**src/rtl/rotate_decoder_pkg.sv**
```systemverilog
// Shared types and helpers for the rotate decoder: FSM states and minimal-form conversion.
package rotate_decoder_pkg;

    localparam int DEFAULT_WIDTH = 8;

    typedef enum logic [1:0] {
        IDLE   = 2'd0,
        SEARCH = 2'd1,
        DONE   = 2'd2
    } state_t;

    typedef struct packed {
        logic        dir;
        logic [15:0] amt;
    } min_form_t;

    // Half-way rotation ties go to the left so the ALU never sees dir=1 for k==width/2.
    function automatic min_form_t to_minimal(input int unsigned k, input int unsigned width);
        min_form_t m;
        if (k <= width / 2) begin
            m.dir = 1'b0;
            m.amt = 16'(k);
        end else begin
            m.dir = 1'b1;
            m.amt = 16'(width - k);
        end
        return m;
    endfunction

endpackage

```
**src/rtl/rotate_decoder_rotl1.sv**
```systemverilog
// Purpose: combinational 1-bit left rotate of a WIDTH-bit word.
// Latency: 0 cycles (pure combinational).
// Backpressure: none; output follows input.
module rotl1 #(
    parameter int WIDTH = 8
) (
    input  logic [WIDTH-1:0] x,
    output logic [WIDTH-1:0] y
);

    assign y = {x[WIDTH-2:0], x[WIDTH-1]};

endmodule

```
**src/rtl/rotate_decoder.sv**
```systemverilog
// Purpose: find smallest k with rotl(A,k)==Y; report k raw and as minimal dir/amt.
// Latency: done pulses k+1 cycles after start on a match, WIDTH cycles with no match.
// Backpressure: start ignored while busy; no queuing, caller retries after done.
module rotate_decoder
    import rotate_decoder_pkg::*;
#(
    parameter int  WIDTH = DEFAULT_WIDTH,
    localparam int AMT_W = $clog2(WIDTH)
) (
    input  logic             clk,
    input  logic             rst_n,
    input  logic             start,
    input  logic [WIDTH-1:0] A,
    input  logic [WIDTH-1:0] Y,
    output logic             busy,
    output logic             done,
    output logic             found,
    output logic [AMT_W-1:0] amt_left,
    output logic             dir,
    output logic [AMT_W-1:0] amt
);

    localparam logic [AMT_W-1:0] K_LAST = AMT_W'(WIDTH - 1);

    state_t           state;
    logic [WIDTH-1:0] rot;
    logic [WIDTH-1:0] target;
    logic [WIDTH-1:0] rot_next;
    logic [AMT_W-1:0] k;
    min_form_t        k_min;

    rotl1 #(.WIDTH(WIDTH)) u_rotl1 (
        .x (rot),
        .y (rot_next)
    );

    assign k_min = to_minimal(int'(k), WIDTH);

    always_ff @(posedge clk or negedge rst_n) begin
        if (!rst_n) begin
            state    <= IDLE;
            rot      <= '0;
            target   <= '0;
            k        <= '0;
            busy     <= 1'b0;
            done     <= 1'b0;
            found    <= 1'b0;
            amt_left <= '0;
            dir      <= 1'b0;
            amt      <= '0;
        end else begin
            done <= 1'b0;
            case (state)
                IDLE, DONE: begin
                    if (start) begin
                        rot    <= A;
                        target <= Y;
                        k      <= '0;
                        busy   <= 1'b1;
                        state  <= SEARCH;
                    end else begin
                        state <= IDLE;
                    end
                end
                SEARCH: begin
                    // Checking k before advancing makes the first hit the smallest k.
                    if (rot == target) begin
                        state    <= DONE;
                        busy     <= 1'b0;
                        done     <= 1'b1;
                        found    <= 1'b1;
                        amt_left <= k;
                        dir      <= k_min.dir;
                        amt      <= AMT_W'(k_min.amt);
                    end else if (k == K_LAST) begin
                        state    <= DONE;
                        busy     <= 1'b0;
                        done     <= 1'b1;
                        found    <= 1'b0;
                        amt_left <= '0;
                        dir      <= 1'b0;
                        amt      <= '0;
                    end else begin
                        rot <= rot_next;
                        k   <= k + AMT_W'(1);
                    end
                end
                default: begin
                    state <= IDLE;
                    busy  <= 1'b0;
                end
            endcase
        end
    end

endmodule

```
**config.mk**
```make
export PLATFORM = ihp-sg13g2
export DESIGN_NAME = rotate_decoder
export DESIGN_NICKNAME = d
export VERILOG_FILES = /design/src/rtl/rotate_decoder_pkg.sv /design/src/rtl/rotate_decoder_rotl1.sv /design/src/rtl/rotate_decoder.sv
export SDC_FILE = /design/constraint.sdc
export NUM_CORES = 1
export LEC_CHECK = 0
export BUFFER_PORTS_ARGS = -buffer_cell sg13g2_buf_1
export CAP_MARGIN = 20
export CORE_MARGIN = 20
export CORE_UTILIZATION = 55
export DETAILED_ROUTE_END_ITERATION = 8
export PLACE_DENSITY = 0.87
export SETUP_SLACK_MARGIN = 0.15
export SYNTH_ARGS = -nofsm -noshare
export SYNTH_HDL_FRONTEND = slang
export SYNTH_HIERARCHICAL = 1
export SYNTH_SLANG_ARGS = --single-unit
```
**constraint.sdc**
```tcl
create_clock -name clk -period 2.3 [get_ports clk]
set_input_delay 0.23 -clock clk [delete_from_list [all_inputs] [get_ports clk]]
set_output_delay 0.23 -clock clk [all_outputs]
set_load 0.1 [all_outputs]
```
**ihp-sg13g2_excerpts/config.mk**
```make
# Some lines of ihp-sg13g2/config.mk
# A value set with ?= is a default, which the design's own settings replace.
export DONT_USE_CELLS += \
sg13g2_lgcp_1 \
sg13g2_sighold \
sg13g2_slgcp_1 \
sg13g2_dfrbp_2
export CORE_MARGIN ?= 17.5
export PLACE_DENSITY ?= 0.65
export MIN_ROUTING_LAYER    ?= Metal2
export MAX_ROUTING_LAYER    ?= Metal5
```
**ihp-sg13g2_excerpts/tech.lef**
```lef
# Some lines of ihp-sg13g2/lef/sg13g2_tech.lef
LAYER Metal2
  TYPE ROUTING ;
  DIRECTION VERTICAL ;
  PITCH 0.48 ;
  WIDTH 0.20 ;
END Metal2
LAYER Metal3
  TYPE ROUTING ;
  DIRECTION HORIZONTAL ;
  PITCH 0.42 ;
  WIDTH 0.20 ;
END Metal3
LAYER Metal4
  TYPE ROUTING ;
  DIRECTION VERTICAL ;
  PITCH 0.48 ;
  WIDTH 0.20 ;
END Metal4
LAYER Metal5
  TYPE ROUTING ;
  DIRECTION HORIZONTAL ;
  PITCH 0.42 ;
  WIDTH 0.20 ;
END Metal5
# Some lines of ihp-sg13g2/lef/sg13g2_stdcell.lef
SITE CoreSite
  CLASS CORE ;
  SIZE 0.48 BY 3.78 ;
END CoreSite
```
**ihp-sg13g2_excerpts/setRC.tcl**
```tcl
# Some lines of ihp-sg13g2/setRC.tcl
# Resistance in kohm and capacitance in pF, per um of wire. Final timing uses extracted values instead.
set_layer_rc -layer Metal2 -resistance 2.53519E-03 -capacitance 1.69121E-04
set_layer_rc -layer Metal3 -resistance 1.54329E-03 -capacitance 1.82832E-04
set_layer_rc -layer Metal4 -resistance 6.31424E-04 -capacitance 1.66454E-04
set_layer_rc -layer Metal5 -resistance 6.84051E-04 -capacitance 8.57431E-05
set_wire_rc -signal -resistance 2.07259E-03 -capacitance 1.73072E-04
set_wire_rc -clock -resistance 2.48603E-03 -capacitance 1.44812E-04
```
**ihp-sg13g2_excerpts/cells.lib**
```liberty
/* Parts of the Liberty data used for synthesis and timing (excerpt, values as in the source). It
   holds, for a selection of cell families, the type with the most instances after synthesis of the
   first run. It also covers part of the worst setup path after layout of the first run. Some of
   that path's arcs have their delay table, with only the index points near the path's slews and
   loads. Of an arc's conditions, only those that set its delay on the path are kept. The other
   tables are samples, cut to their first index points. Everything else is left out. */
/* ihp-sg13g2/lib/sg13g2_stdcell_typ_1p20V_25C.lib */
library (sg13g2_stdcell_typ_1p20V_25C) {
  delay_model : table_lookup;
  capacitive_load_unit (1,pf);
  leakage_power_unit : "1pW";
  time_unit : "1ns";
  voltage_unit : "1V";
  nom_temperature : 25;
  nom_voltage : 1.2;
  operating_conditions (sg13g2_stdcell_typ_1p20V_25C) {
    process : 1;
    temperature : 25;
    voltage : 1.2;
  }
  power_lut_template (POWER_7x7ds1) {
    variable_1 : input_transition_time;
    variable_2 : total_output_net_capacitance;
  }
  lu_table_template (TIMING_DELAY_7x7ds1) {
    variable_1 : input_net_transition;
    variable_2 : total_output_net_capacitance;
  }
  power_lut_template (passive_POWER_7x1ds1) {
    variable_1 : input_transition_time;
  }
  cell (sg13g2_a22oi_1) {
    area : 10.8486;
    cell_leakage_power : 138.865;
    pin (Y) {
      direction : "output";
      function : "!((A1*A2)+(B1*B2))";
      max_capacitance : 0.3;
      timing () {
        related_pin : "A2";
        timing_sense : negative_unate;
        timing_type : combinational;
        when : "(A1 * B1)";
        cell_fall (TIMING_DELAY_7x7ds1) {
          index_1 ("0.0186, 0.0966, 0.174, 0.3294");
          index_2 ("0.001, 0.0234");
          values ( \
            "0.0483823, 0.143352", \
            "0.0785711, 0.180684", \
            "0.0991092, 0.213344", \
            "0.128457, 0.267354" \
          );
        }
      }
    }
    pin (A1) {
      direction : "input";
      capacitance : 0.00310361;
      rise_capacitance : 0.00308057;
      fall_capacitance : 0.00312665;
    }
    pin (A2) {
      direction : "input";
      capacitance : 0.00309569;
      rise_capacitance : 0.00314706;
      fall_capacitance : 0.00304433;
    }
    pin (B1) {
      direction : "input";
      capacitance : 0.00303787;
      rise_capacitance : 0.00317505;
      fall_capacitance : 0.0029007;
    }
    pin (B2) {
      direction : "input";
      capacitance : 0.00301539;
      rise_capacitance : 0.00307879;
      fall_capacitance : 0.002952;
    }
  }
  cell (sg13g2_buf_1) {
    area : 7.2576;
    cell_leakage_power : 110.317;
    pin (X) {
      direction : "output";
      function : "A";
      max_capacitance : 0.3;
      timing () {
        related_pin : "A";
        timing_sense : positive_unate;
        timing_type : combinational;
        cell_rise (TIMING_DELAY_7x7ds1) {
          index_1 ("0.0186, 0.0966");
          index_2 ("0.0234, 0.039");
          values ( \
            "0.115315, 0.158891", \
            "0.149228, 0.192875" \
          );
        }
      }
    }
    pin (A) {
      direction : "input";
      capacitance : 0.00226339;
      rise_capacitance : 0.00229273;
      fall_capacitance : 0.00223405;
    }
  }
  cell (sg13g2_dfrbpq_1) {
    area : 48.9888;
    cell_leakage_power : 510.516;
    pin (Q) {
      direction : "output";
      function : "IQ";
      max_capacitance : 0.3;
      timing () {
        related_pin : "CLK";
        timing_sense : non_unate;
        timing_type : rising_edge;
        cell_fall (TIMING_DELAY_7x7ds1) {
          index_1 ("0.0186, 0.0966");
          index_2 ("0.001, 0.0234, 0.039");
          values ( \
            "0.154285, 0.209118, 0.243731", \
            "0.191894, 0.246853, 0.281603" \
          );
        }
      }
    }
    pin (CLK) {
      direction : "input";
      capacitance : 0.00276968;
      rise_capacitance : 0.00296935;
      fall_capacitance : 0.00253673;
      internal_power () {
        rise_power (passive_POWER_7x1ds1) {
          index_1 ("0.0186, 0.0966");
          values ( \
            "0.0110468, 0.0106605" \
          );
        }
      }
    }
    pin (D) {
      direction : "input";
      capacitance : 0.00141962;
      rise_capacitance : 0.00140953;
      fall_capacitance : 0.00142972;
    }
    pin (RESET_B) {
      direction : "input";
      capacitance : 0.00508666;
      rise_capacitance : 0.00509659;
      fall_capacitance : 0.00507838;
    }
    ff (IQ,IQN) {
      clear : "RESET_B'";
      clocked_on : "CLK";
      next_state : "D";
    }
  }
  cell (sg13g2_inv_1) {
    area : 5.4432;
    cell_leakage_power : 63.0032;
    pin (Y) {
      direction : "output";
      function : "!(A)";
      max_capacitance : 0.3;
    }
    pin (A) {
      direction : "input";
      capacitance : 0.00286745;
      rise_capacitance : 0.0029192;
      fall_capacitance : 0.00281571;
    }
  }
  cell (sg13g2_mux2_1) {
    area : 18.144;
    cell_leakage_power : 246.339;
    pin (X) {
      direction : "output";
      function : "(!S*A0)+(S*A1)";
      max_capacitance : 0.3;
      internal_power () {
        related_pin : "S";
        rise_power (POWER_7x7ds1) {
          index_1 ("0.0186, 0.0966, 0.174");
          index_2 ("0.001, 0.0234, 0.039");
          values ( \
            "0.00907677, 0.00945737, 0.00948487", \
            "0.00898543, 0.00934673, 0.00940513", \
            "0.00895423, 0.00924473, 0.00930633" \
          );
        }
      }
    }
    pin (A0) {
      direction : "input";
      capacitance : 0.00278055;
      rise_capacitance : 0.00282301;
      fall_capacitance : 0.00273808;
    }
    pin (A1) {
      direction : "input";
      capacitance : 0.00288461;
      rise_capacitance : 0.0029269;
      fall_capacitance : 0.00284232;
    }
    pin (S) {
      direction : "input";
      capacitance : 0.00505031;
      rise_capacitance : 0.00509659;
      fall_capacitance : 0.00500403;
    }
  }
  cell (sg13g2_nand2_2) {
    area : 10.8864;
    pin (Y) {
      direction : "output";
      function : "!(A*B)";
      max_capacitance : 0.6;
      timing () {
        related_pin : "B";
        timing_sense : negative_unate;
        timing_type : combinational;
        cell_rise (TIMING_DELAY_7x7ds1) {
          index_1 ("0.174, 0.3294");
          index_2 ("0.001, 0.0468");
          values ( \
            "0.0611994, 0.168046", \
            "0.0776601, 0.22231" \
          );
        }
      }
    }
    pin (A) {
      direction : "input";
      capacitance : 0.00559162;
      rise_capacitance : 0.00568422;
      fall_capacitance : 0.00549903;
    }
    pin (B) {
      direction : "input";
      capacitance : 0.00571313;
      rise_capacitance : 0.00595231;
      fall_capacitance : 0.00547395;
    }
  }
  cell (sg13g2_nand3_1) {
    area : 9.072;
    pin (Y) {
      direction : "output";
      function : "!(A*B*C)";
      max_capacitance : 0.3;
      timing () {
        related_pin : "B";
        timing_sense : negative_unate;
        timing_type : combinational;
        cell_fall (TIMING_DELAY_7x7ds1) {
          index_1 ("0.174, 0.3294");
          index_2 ("0.001, 0.0234");
          values ( \
            "0.0964369, 0.254611", \
            "0.119542, 0.308527" \
          );
        }
      }
    }
    pin (A) {
      direction : "input";
      capacitance : 0.00287977;
      rise_capacitance : 0.00291574;
      fall_capacitance : 0.0028438;
    }
    pin (B) {
      direction : "input";
      capacitance : 0.00300949;
      rise_capacitance : 0.00311491;
      fall_capacitance : 0.00290407;
    }
    pin (C) {
      direction : "input";
      capacitance : 0.00297917;
      rise_capacitance : 0.00310025;
      fall_capacitance : 0.00285809;
    }
  }
  cell (sg13g2_nor4_2) {
    area : 21.7728;
    pin (Y) {
      direction : "output";
      function : "!(A+B+C+D)";
      max_capacitance : 0.6;
      timing () {
        related_pin : "A";
        timing_sense : negative_unate;
        timing_type : combinational;
        cell_rise (TIMING_DELAY_7x7ds1) {
          index_1 ("0.0186, 0.0966");
          index_2 ("0.001, 0.0468");
          values ( \
            "0.111204, 0.386114", \
            "0.13666, 0.41212" \
          );
        }
      }
    }
    pin (A) {
      direction : "input";
      capacitance : 0.00575888;
      rise_capacitance : 0.00569235;
      fall_capacitance : 0.0058254;
    }
    pin (B) {
      direction : "input";
      capacitance : 0.00571716;
      rise_capacitance : 0.00569981;
      fall_capacitance : 0.0057345;
    }
    pin (C) {
      direction : "input";
      capacitance : 0.00567206;
      rise_capacitance : 0.00570015;
      fall_capacitance : 0.00564397;
    }
    pin (D) {
      direction : "input";
      capacitance : 0.00553397;
      rise_capacitance : 0.00571868;
      fall_capacitance : 0.00534926;
    }
  }
  cell (sg13g2_xor2_1) {
    area : 14.5152;
    pin (X) {
      direction : "output";
      function : "(A^B)";
      max_capacitance : 0.3;
      timing () {
        related_pin : "A";
        timing_sense : positive_unate;
        timing_type : combinational;
        when : "!B";
        cell_fall (TIMING_DELAY_7x7ds1) {
          index_1 ("0.0186, 0.0966");
          index_2 ("0.001, 0.0234, 0.039");
          values ( \
            "0.0876569, 0.14919, 0.184604", \
            "0.116582, 0.179129, 0.214719" \
          );
        }
      }
    }
    pin (A) {
      direction : "input";
      capacitance : 0.00574527;
      rise_capacitance : 0.00581365;
      fall_capacitance : 0.00567688;
    }
    pin (B) {
      direction : "input";
      capacitance : 0.00513561;
      rise_capacitance : 0.00521677;
      fall_capacitance : 0.00505445;
    }
  }
}
```
Yosys cells after proc, flatten, opt, wreduce, memory -nomap -nowiden
Index checks and enable logic that the tools add are counted.

cells by class
  reductions and logical operators = 8
  equality and inequality tests = 8
  multiplexer cells = 25
  add/sub/neg operators = 2
  order comparisons = 1

operators with widths
  cell                 count
  $mux 8               3
  $mux 3               6
  $mux 17              1
  $pmux 8 s2           1
  $mux 1               9
  $eq 8x8->1           1
  $ne 2x2->1 const B   3
  $pmux 3 s2           1
  $reduce_and 2->1     3
  $sub 4x3->5 const A  1
  $mux 2               2
  $pmux 2 s2           1
  $reduce_and 4->1     1
  $reduce_bool 2->1    2
  $add 3x1->3 const B  1
  $eq 3x3->1 const B   1
  $le 3x3->1 const B   1
  $ne 3x3->1 const B   1
  $eq 2x1->1 const B   1
  $eq 2x2->1 const B   1
  $logic_not 2->1      1
  $pmux 1 s2           1
  $reduce_or 2->1      1

storage, ports and cells
  bits of input ports = 19
  output and inout bits = 10
  register bits = 31

Depth between registers and ports, before layout
Gate-level depths: netlist of the first run.

  depth in word-level cells = 4
  gate-level depth with buffers = 6

Hierarchy
The synthesis of the first run kept the hierarchy.

modules (own cells, without submodules)
  module          times used  area an instance (um2)  cells an instance
  rotate_decoder  1           2,648.6                 144
  rotl1           1           58.1                    8

Worst setup path before layout of the first run
No wires, ideal clock.

  path kind = register -> output
  start point = reg amt_left[0]
  end point = out amt_left[0]
  buffers on the path = 1
  required time = 2,070 ps
  data arrival time = 870 ps
  cell stages (with the launch flop) = 2
  path slack = 1,200 ps
  cells stage by stage = dfrbpq_1 buf_1

RTL lines
  item                    line                  text
  start, declared         rotate_decoder.sv:18  output logic [AMT_W-1:0] amt_left,
  start signal, assigned  rotate_decoder.sv:72  amt_left <= k;

No word-level cell between the ends.

Worst setup path after layout of the first run
  start point = reg rot[2]
  end point = reg rot[7]

on the way
  word-level cells in the longest chain between the ends = 3

RTL lines
  item                               line                  text
  start, declared                    rotate_decoder.sv:26  logic [WIDTH-1:0] rot;
  start signal, assigned             rotate_decoder.sv:84  rot <= rot_next;
  $eq 8x8->1                         rotate_decoder.sv:67  if (rot == target) begin
  $ne 2x2->1 (no source line)        --
  $reduce_and 4->1 (no source line)  --

No other way between the ends.
A chain may end at the register's enable or synchronous reset.

The excerpt's cells in the synthesized netlist of the first run
instances and area
  cell type                      count  area (um2)
  dfrbpq_1                       30     1,469.7
  inv_1                          24     130.6
  buf_1                          12     87.1
  mux2_1                         11     199.6
  a22oi_1                        10     108.5
  xor2_1                         8      116.1
  nor4_2                         2      43.5
  nand2_2                        2      21.8
  nand3_1                        2      18.1
  types not in the excerpt (15)  51     511.7
  total                          152    2,706.7

Worst setup path after layout of the first run, arc by arc
Loads are pin plus wire capacitance. Wire resistance can move a delay away from a plain table lookup.

launch
  path kind = register -> register
  launch clock arrival = 0.2093 ns

arc by arc
  cell type  arc       transitions   wire delay to the input (ns)  input slew (ns)  fanout  output load (pF)  cell delay (ns)
  dfrbpq_1   CLK -> Q  rise -> fall  0.0000                        0.0347           3       0.0171            0.2013
  xor2_1     A -> X    fall -> fall  0.0001                        0.0603           1       0.0088            0.1247
  nor4_2     A -> Y    fall -> rise  0.0001                        0.0730           6       0.0311            0.3094
  nand3_1    B -> Y    rise -> fall  0.0007                        0.3088           4       0.0214            0.2843
  nand2_2    B -> Y    fall -> rise  0.0001                        0.2317           3       0.0117            0.0956
  buf_1      A -> X    rise -> rise  0.0001                        0.0711           8       0.0382            0.1790
  a22oi_1    A2 -> Y   rise -> fall  0.0004                        0.1608           1       0.0074            0.1275

at the end point
  data arrival time = 1.5328 ns
  required time = 2.3767 ns
  path slack = 0.8439 ns

==> results of run 1 <==
## cell type report
| type | instances | area share (%) |
|---|---|---|
| clock buffers | 9 | 4.33 |
| multi-input cells | 84 | 32.9 |
| inverters | 24 | 4.33 |
| repair buffers | 39 | 9.39 |
| clock inverters | 2 | 0.361 |
| flip-flops and latches | 30 | 48.7 |
## worst max-delay path by stage
stage	startpoint	cells after the start	endpoint	slack (ns)
finish	rot[2]$_DFFE_PN0P_	6	rot[7]$_DFFE_PN0P_	0.84
global route	rot[2]$_DFFE_PN0P_	6	rot[7]$_DFFE_PN0P_	0.74
CTS	rot[2]$_DFFE_PN0P_	6	rot[7]$_DFFE_PN0P_	0.85
detailed placement	rot[2]$_DFFE_PN0P_	6	rot[7]$_DFFE_PN0P_	0.87
global placement	rot[2]$_DFFE_PN0P_	6	rot[5]$_DFFE_PN0P_	1.0
floorplan	amt_left[0]$_DFFE_PN0P_	1	amt_left[0]	1.20
## per-stage QoR
stage          std cells  cell area (sq um)
2_1_floorplan        152               2710
3_3_place_gp         177               2870
3_5_place_dp         177               2870
4_1_cts              188               3020
5_1_grt              188               3020
6_report             188               3020
## worst max-delay path, stage by stage (launching register included)
cell      delay, ns
dfrbpq_1       0.20
xor2_1         0.12
nor4_2         0.31
nand3_1        0.28
nand2_2        0.10
buf_1          0.18
a22oi_1        0.13
## registers in the layout, summed over array words and instances, names as in the netlist
name / flops
amt: 2
amt_left: 3
busy: 1
dir: 1
done: 1
found: 1
k: 3
rot: 8
state: 2
target: 8
## cells in the final DEF (no fill, tap or decap)
cell type and instances:
a21o_1 9, inv_1 26, dfrbpq_1 30, mux2_1 11
nand4_1 4, nor2b_1 1, nand2_1 3, nand2b_1 2
and3_1 1, a22oi_1 10, buf_1 39, xor2_1 8
nor2b_2 1, nand3_1 2, o21ai_1 9, nand3b_1 2
and2_1 2, nand2_2 2, buf_4 9, nor4_1 1
nor4_2 2, a221oi_1 1, a21oi_1 3, nor2_1 10
## per-layer routing
metal   share of wire, %  vias up  wire length (um)
Metal5                 0        -                 0
Metal4               1.6        0                73
Metal3                45       19              2010
Metal2                54      507              2430
Metal1                 -      600                 -
## report_power, final
group	internal [mW]	switching (mW)
Clock	0.145	0.119
Combinational	0.279	0.511
Sequential	1.01	0.109
Total	1.44	0.739
## cells by family after synthesis
group	count (synthesis)	share of synthesized area, %
xor+xnor	8	4.29
flops	30	54.3
simple gates	33	12.1
compound gates	32	12.8
mux	11	7.37
buf+inv	38	9.12
==> impl_metrics.env, run 1 <==
export IMPL_wl_um=4510
export IMPL_top_usage_layer="Metal2"
export IMPL_gr_usage_metal2_pct=14.5
export IMPL_cts_htree_levels=3
export IMPL_finalSetupTns_ns=0
export IMPL_hold_buffers=0
export IMPL_layout_min_cycle_time_ns=1.46
export IMPL_ant_nets=0
export IMPL_grt_pass1_vias=1147
export IMPL_well_tap_count=0
export IMPL_metal3_usage_pct=8.53
export IMPL_numCtsBuffers=9
export IMPL_ctsResizeCount=0
export IMPL_grt_max_degree=9
export IMPL_num_fill_cells=220
export IMPL_power_per_cell_area_nw_per_um2=722
export IMPL_initial_utilization_pct=60.5
export IMPL_drtIter0Drc=100
export IMPL_io_buffers=28
export IMPL_rows=17
export IMPL_max_cap_viol_count=0
export IMPL_gp_congestion=0.506
export IMPL_post_route_drc_count=0
export IMPL_drv_fanout=0
export IMPL_clkLatencyLatePin_ns=0.21
export IMPL_ir_drop_uv=2980
export IMPL_finalHoldViolCount=0
export IMPL_syn_nets=171
export IMPL_hpwl_um=3510
export IMPL_pre_cts_ws_ns=0.866
export IMPL_dieArea_sq_um=12100
export IMPL_power_mw=2.18
export IMPL_die_h_um=110
export IMPL_clockRootBuffer="buf_4"
export IMPL_ys_flop_type="dfrbpq_1"
export IMPL_yosysMostFrequentCell="dfrbpq_1"
export IMPL_area_growth_pct=11.4
export IMPL_cts_tree="built"
export IMPL_diodes=0
export IMPL_vias=1126
export IMPL_r2r_setup_slack_ns=0.84
export IMPL_dr_pass1_iters=4
export IMPL_antenna_found_initial=0
export IMPL_fmax_mhz=687
export IMPL_cts_setup_buffers=0
export IMPL_synthCells=152
export IMPL_drive_gt1_share_pct=7.45
export IMPL_worst_slack_ns=0.844
export IMPL_rsz0062_at_grt="no"
export IMPL_ys_seq_elements=30
export IMPL_setup_viol=0
export IMPL_path_class="reg -> reg"
export IMPL_tightest_slew_ns=0.421
export IMPL_drv_slew=0
export IMPL_skew_ns=0.00414
export IMPL_track_usage_pct=5.56
export IMPL_cp_max_fo=8
export IMPL_synthDistinctLibCells=24
export IMPL_crit_required_ns=2.38
export IMPL_regArea_sq_um=1470
export IMPL_arrival_ns=1.53
export IMPL_worst_setup_path_end_kind="flop"
export IMPL_multiInputGateArea_sq_um=991
export IMPL_p_leak_nw=107
export IMPL_die_width_um=110
export IMPL_relSlewSlack_pct=83.2
export IMPL_io_pin_count=29
export IMPL_reg2reg_to="rot[7]$_DFFE_PN0P_"
export IMPL_start_kind="flop"
export IMPL_coreArea_sq_um=4470
export IMPL_ys_seq_area_share_pct=54.3
export IMPL_avgSynthCellArea_sq_um=17.8
export IMPL_final_nets=207
export IMPL_synth_top_area_share_pct=54.3
export IMPL_vias_per_cell=5.99
export IMPL_rr_worst_depth=6
export IMPL_holdWs_ns=0.190
export IMPL_post_synth_top_area_cell="dfrbpq_1"
export IMPL_numClockSinks=30
export IMPL_post_route_period_util_pct=63.3
export IMPL_path_clk_slew_ns=0.04
export IMPL_synth_warnings=4
export IMPL_grtUsagemetal4_pct=0
export IMPL_grt_pass1_wl_um=7320
export IMPL_cts_buffer_depth=2
export IMPL_reg2reg_from="rot[2]$_DFFE_PN0P_"
export IMPL_wire_per_inst_um=24.0
export IMPL_status="complete, no violations"
export IMPL_synth_area_sq_um=2710
export IMPL_grt_ovfl_total=0
export IMPL_hold_path_class="in -> async"
export IMPL_synth_commonest_cells="dfrbpq_1, inv_1, buf_1"
export IMPL_synth_area_leaders="dfrbpq_1, mux2_1, inv_1"
export IMPL_final_core_util_pct=67.4
No activity file was read; power rests on OpenSTA's default activity.
==> inputs of run 2 (changes only) <==
==> constraint.sdc (replaced) <==
create_clock -name clk -period 1.4 [get_ports clk]
set_input_delay 0.14 -clock clk [delete_from_list [all_inputs] [get_ports clk]]
set_output_delay 0.14 -clock clk [all_outputs]
set_load 0.1 [all_outputs]
==> run 2 against run 1 <==
Register-to-register slack worse by 0.66 ns; first-iteration DRC count is 7.0% lower; clock skew is 0.00062 ns lower; power is 68% higher; critical path depth stayed put; core utilization is 1.6 points higher; non-clock buffer count is 7 higher; combinational power is 75% higher; routed wire length is 4.2% higher; clock power is 63% higher; highest routed layer unchanged.
==> impl_metrics.env, run 2 (synthesis results as in run 1) <==
export IMPL_post_route_drc_count=0
export IMPL_reg2reg_from="rot[3]$_DFFE_PN0P_"
export IMPL_vias=1147
export IMPL_drv_slew=0
export IMPL_skew_ns=0.00353
export IMPL_power_per_cell_area_nw_per_um2=1180
export IMPL_gp_congestion=0.507
export IMPL_multiInputGateArea_sq_um=1010
export IMPL_hold_path_class="in -> reg"
export IMPL_final_common_cell="buf_1"
export IMPL_drive_gt1_share_pct=10.8
export IMPL_final_cell_mix="buf_1, dfrbpq_1, inv_1"
export IMPL_reg_largest_list="rot x8, target x8"
export IMPL_clockRootBuffer="buf_4"
export IMPL_final_nets=214
export IMPL_grt_pass1_vias=1205
export IMPL_finalSetupTns_ns=0
export IMPL_num_fill_cells=207
export IMPL_dieArea_sq_um=12100
export IMPL_tightest_slew_ns=0.421
export IMPL_holdWs_ns=0.118
export IMPL_path_class="reg -> reg"
export IMPL_cts_htree_levels=3
export IMPL_grtUsagemetal4_pct=0
export IMPL_max_stage_delay_ns=0.25
export IMPL_ant_nets=0
export IMPL_p_clk_share_pct=11.8
export IMPL_hpwl_um=3690
export IMPL_critical_path_cell_chain="xor2_1, nor4_2, a21oi_2, buf_2, a21o_1, a22oi_1"
export IMPL_relSlewSlack_pct=83.2
export IMPL_switching_share_pct=34.5
export IMPL_metal3_usage_pct=8.65
export IMPL_rsz0062_at_grt="yes"
export IMPL_drtIter0Drc=93
export IMPL_vias_per_cell=5.88
export IMPL_startpoint="rot[3]$_DFFE_PN0P_"
export IMPL_status="complete, no violations"
export IMPL_p_sw_mw=1.26
export IMPL_layout_min_cycle_time_ns=1.22
export IMPL_clkLatencyLatePin_ns=0.21
export IMPL_numClockSinks=30
export IMPL_finalHoldViolCount=0
export IMPL_max_cap_viol_count=0
export IMPL_rows=17
export IMPL_post_route_period_util_pct=86.8
export IMPL_initial_utilization_pct=60.5
export IMPL_path_clk_slew_ns=0.04
export IMPL_die_h_um=110
export IMPL_grt_max_degree=9
export IMPL_dr_pass1_iters=4
export IMPL_grt_pass1_wl_um=7410
export IMPL_power_frac_seq_pct=50.5
export IMPL_critPathSlowestCell="nor4_2"
export IMPL_hold_depth=2
export IMPL_start_kind="flop"
export IMPL_gr_usage_metal2_pct=14.5
export IMPL_coreArea_sq_um=4470
export IMPL_hp_start="Y[1]"
export IMPL_area_growth_pct=14.1
export IMPL_p_leak_nw=104
export IMPL_io_buffers=28
export IMPL_grt_ovfl_total=0
export IMPL_regArea_sq_um=1470
export IMPL_rr_worst_depth=6
export IMPL_io_pin_count=29
export IMPL_top_usage_layer="Metal2"
export IMPL_drv_fanout=0
export IMPL_track_usage_pct=5.61
export IMPL_die_width_um=110
export IMPL_power_frac_comb_pct=37.7
export IMPL_fmax_mhz=823
export IMPL_well_tap_count=0
export IMPL_crit_required_ns=1.47
export IMPL_critPathTopFamily="compound AO/OA/AOI/OAI gates"
export IMPL_worst_path_buf_inv=1
export IMPL_crit_cells=6
export IMPL_numCtsBuffers=9
export IMPL_cp_max_fo=8
export IMPL_ir_drop_uv=15300
export IMPL_wl_um=4700
export IMPL_antenna_found_initial=0
export IMPL_setup_viol=0
export IMPL_cts_tree="built"
export IMPL_worst_setup_path_end_kind="flop"
export IMPL_p_int_mw=2.40
export IMPL_cts_buffer_depth=2
export IMPL_arrival_ns=1.29
export IMPL_wire_per_inst_um=24.1
export IMPL_diodes=0
run 2: cell types whose count changed in the layout (fill, tap and decap cells not counted), sizes merged:
cell  change
buf       +7
run 2: worst register-to-register path: stages, from the launching register on:
cell and delay [ns]:
dfrbpq_1 0.20, xor2_1 0.12, nor4_2 0.25, a21oi_2 0.14
buf_2 0.14, a21o_1 0.13, a22oi_1 0.09
run 2: timing repair:
| action | CTS | global route |
|---|---|---|
| setup buffers | 1 | 3 |
| endpoints found under the setup margin | 9 | 15 |
| endpoints found under the hold margin | 0 | 0 |
| hold buffers | 0 | 0 |
| pin swaps | 1 | 3 |
| resized for setup | 1 | 6 |
run 2: stage by stage:
stage                     instance area (sq um)  std cells  util [%]  power (mW)  worst slack [ns]
after global placement                     2900        180      64.7        3.11             0.203
after CTS                                  3050        192      68.2        3.63             0.149
after detailed placement                   2900        180      64.7        3.19            0.0987
after floorplan                            2710        152         -        2.93             0.313
final                                      3090        195      69.0        3.66             0.184
after global routing                       3090        195      69.0        3.83             0.135
run 2: layout make-up:
type / instances / area share [%]
clock buffer: 9 / 4.23
clock inverter: 2 / 0.353
inverter: 24 / 4.23
multi-input combinational: 84 / 32.6
sequential: 30 / 47.6
timing repair buffer: 46 / 11.0
run 2: final timing paths:
kind | to | slack (ns)
min reg2reg | amt_left[1]$_DFFE_PN0P_ | 0.30
min | target[1]$_DFFE_PN0P_ | 0.12
max in group asynchronous | amt_left[0]$_DFFE_PN0P_ | 0.90
max reg2reg | rot[5]$_DFFE_PN0P_ | 0.18
min in group asynchronous | rot[5]$_DFFE_PN0P_ | 0.22
max | rot[5]$_DFFE_PN0P_ | 0.18
run 2: layer usage:
layer / wire [um] / vias up
Metal5: 0 / -
Metal4: 90 / 0
Metal3: 2020 / 20
Metal2: 2590 / 513
Metal1: - / 614
run 2: power by group through the flow:
stage,logic (mW),registers (mW),clock network (mW)
after detailed placement,1.33,1.86,0
after global placement,1.27,1.84,0
final,1.38,1.85,0.431
after global routing,1.48,1.88,0.472
after floorplan,0.829,2.10,0
after CTS,1.34,1.85,0.443
==> inputs of run 3 (changes only) <==
--- a/config.mk
+++ b/config.mk
@@ -8,9 +8,9 @@
 export BUFFER_PORTS_ARGS = -buffer_cell sg13g2_buf_1
 export CAP_MARGIN = 20
 export CORE_MARGIN = 20
-export CORE_UTILIZATION = 55
+export CORE_UTILIZATION = 40
 export DETAILED_ROUTE_END_ITERATION = 8
-export PLACE_DENSITY = 0.87
+export PLACE_DENSITY = 0.67
 export SETUP_SLACK_MARGIN = 0.15
 export SYNTH_ARGS = -nofsm -noshare
 export SYNTH_HDL_FRONTEND = slang
==> run 3 against run 2 <==
Worst setup slack gained 0.018 ns; highest routed layer unchanged; critical path depth unchanged; non-clock buffer count is the same; clock-buffer cell count unchanged; hold slack worse by 0.011 ns; routed wire length grew 0.13%; cell area is 0.18% lower; first-iteration DRC count fell by 37%; largest power group unchanged; cell count is the same; critical endpoint unchanged; sequential power hardly changed; global-route usage decreased by 0.79 points; combinational power is 3% lower.
==> impl_metrics.env, run 3 (synthesis results as in run 1) <==
export IMPL_regArea_sq_um=1470
export IMPL_well_tap_count=0
export IMPL_cts_htree_levels=3
export IMPL_wire_per_inst_um=24.1
export IMPL_vias_per_cell=5.85
export IMPL_gp_congestion=0.517
export IMPL_tightest_slew_ns=0.424
export IMPL_final_nets=214
export IMPL_drv_fanout=0
export IMPL_relSlewSlack_pct=83.1
export IMPL_wl_metal3_um=2170
export IMPL_clkLatencyLatePin_ns=0.22
export IMPL_hold_depth=2
export IMPL_finalHoldViolCount=0
export IMPL_path_clk_slew_ns=0.04
export IMPL_post_route_drc_count=0
export IMPL_crit_required_ns=1.48
export IMPL_pre_cts_ws_ns=0.165
export IMPL_drv_slew=0
export IMPL_die_width_um=122
export IMPL_ant_nets=0
export IMPL_reg2reg_from="rot[3]$_DFFE_PN0P_"
export IMPL_reg_largest_list="rot x8, target x8"
export IMPL_grt_pass1_wl_um=7620
export IMPL_rows=21
export IMPL_rr_worst_depth=6
export IMPL_hp_start="Y[7]"
export IMPL_fmax_mhz=835
export IMPL_numClockSinks=30
export IMPL_skew_ns=0.00333
export IMPL_area_growth_pct=13.9
export IMPL_initial_utilization_pct=41.5
export IMPL_dieArea_sq_um=14900
export IMPL_startpoint="rot[3]$_DFFE_PN0P_"
export IMPL_cp_max_fo=8
export IMPL_clockRootBuffer="buf_4"
export IMPL_path_class="reg -> reg"
export IMPL_drive_gt1_share_pct=9.74
export IMPL_vias=1141
export IMPL_antenna_found_initial=0
export IMPL_drtIter0Drc=59
export IMPL_finalSetupTns_ns=0
export IMPL_layout_min_cycle_time_ns=1.20
export IMPL_grt_ovfl_total=0
export IMPL_io_pin_count=29
export IMPL_die_h_um=122
export IMPL_final_cell_mix="buf_1, dfrbpq_1, inv_1"
export IMPL_wl_um=4710
export IMPL_power_per_cell_area_nw_per_um2=1180
export IMPL_grt_pass1_vias=1206
export IMPL_num_fill_cells=395
export IMPL_hold_path_class="in -> reg"
export IMPL_io_buffers=28
export IMPL_final_common_cell="buf_1"
export IMPL_track_usage_pct=4.81
export IMPL_p_leak_nw=227
export IMPL_rsz0062_at_grt="yes"
export IMPL_reg2reg_to="rot[5]$_DFFE_PN0P_"
export IMPL_cts_tree="built"
export IMPL_coreArea_sq_um=6520
export IMPL_diodes=0
export IMPL_dr_pass1_iters=4
export IMPL_max_cap_viol_count=0
export IMPL_numCtsBuffers=9
export IMPL_metal4_length_um=85
export IMPL_grt_max_degree=9
export IMPL_hpwl_um=3720
export IMPL_metal2Wirelength_um=2460
export IMPL_multiInputGateArea_sq_um=1000
export IMPL_worst_slack_ns=0.203
export IMPL_ir_drop_uv=11000
export IMPL_holdWs_ns=0.107
export IMPL_hold_path_end="target[7]$_DFFE_PN0P_"
export IMPL_setup_viol=0
export IMPL_worst_setup_path_end_kind="flop"
export IMPL_placed_area_sq_um=2910
export IMPL_start_kind="flop"
export IMPL_post_route_period_util_pct=85.5
export IMPL_final_area_sq_um=3080
export IMPL_arrival_ns=1.28
export IMPL_cts_buffer_depth=2
export IMPL_r2r_setup_slack_ns=0.20
export IMPL_status="complete, no violations"
## run 3: cell count changes in the layout (fill, tap and decap cells not counted)
cell	previous run	this run
nand2_1	2	3
buf_2	4	3
nand2_2	3	2
buf_1	42	43
## run 3: worst max path at each step
stage	endpoint	cells after the start
after floorplan	k[0]$_DFFE_PN0P_	5
after global placement	amt_left[0]$_DFFE_PN0P_	6
after detailed placement	amt_left[1]$_DFFE_PN0P_	6
after CTS	amt_left[1]$_DFFE_PN0P_	6
after global routing	k[0]$_DFFE_PN0P_	6
final	rot[5]$_DFFE_PN0P_	6
## run 3: power by group
part,internal (mW),switching (mW)
sequential,1.67,0.178
clock,0.239,0.201
combinational,0.481,0.861
## run 3: routing by layer
layer	global-route usage, %	up-vias	share of wire [%]
Metal3	7.55	21	46
Metal5	0	-	0
Metal4	0	0	1.8
Metal1	-	612	-
Metal2	12.3	508	52
## run 3: per-stage QoR
step	total power, mW	instances	util, %
4_1_cts	3.63	193	46.8
3_3_place_gp	3.14	182	44.7
3_5_place_dp	3.18	182	44.7
6_report	3.63	195	47.3
5_1_grt	3.81	195	47.3
2_1_floorplan	2.93	152	-
## run 3: critical path: stages (launching register included)
cell and delay, ns:
dfrbpq_1 0.20, xor2_1 0.12, nor4_2 0.23, a21oi_2 0.13, buf_1 0.16, a21o_1 0.15, a22oi_1 0.09
## run 3: layout make-up
class / count / area share, %
Clock buffer: 9 / 4.24
Clock inverter: 2 / 0.353
Inverter: 24 / 4.24
Multi-Input combinational cell: 84 / 32.5
Sequential cell: 30 / 47.7
Timing Repair Buffer: 46 / 11.0
## run 3: repair_timing
action                                  in CTS  in global routing
setup buffers                                0                  2
endpoints found under the setup margin       0                 16
hold buffers                                 0                  0
gates resized for setup                      0                  5
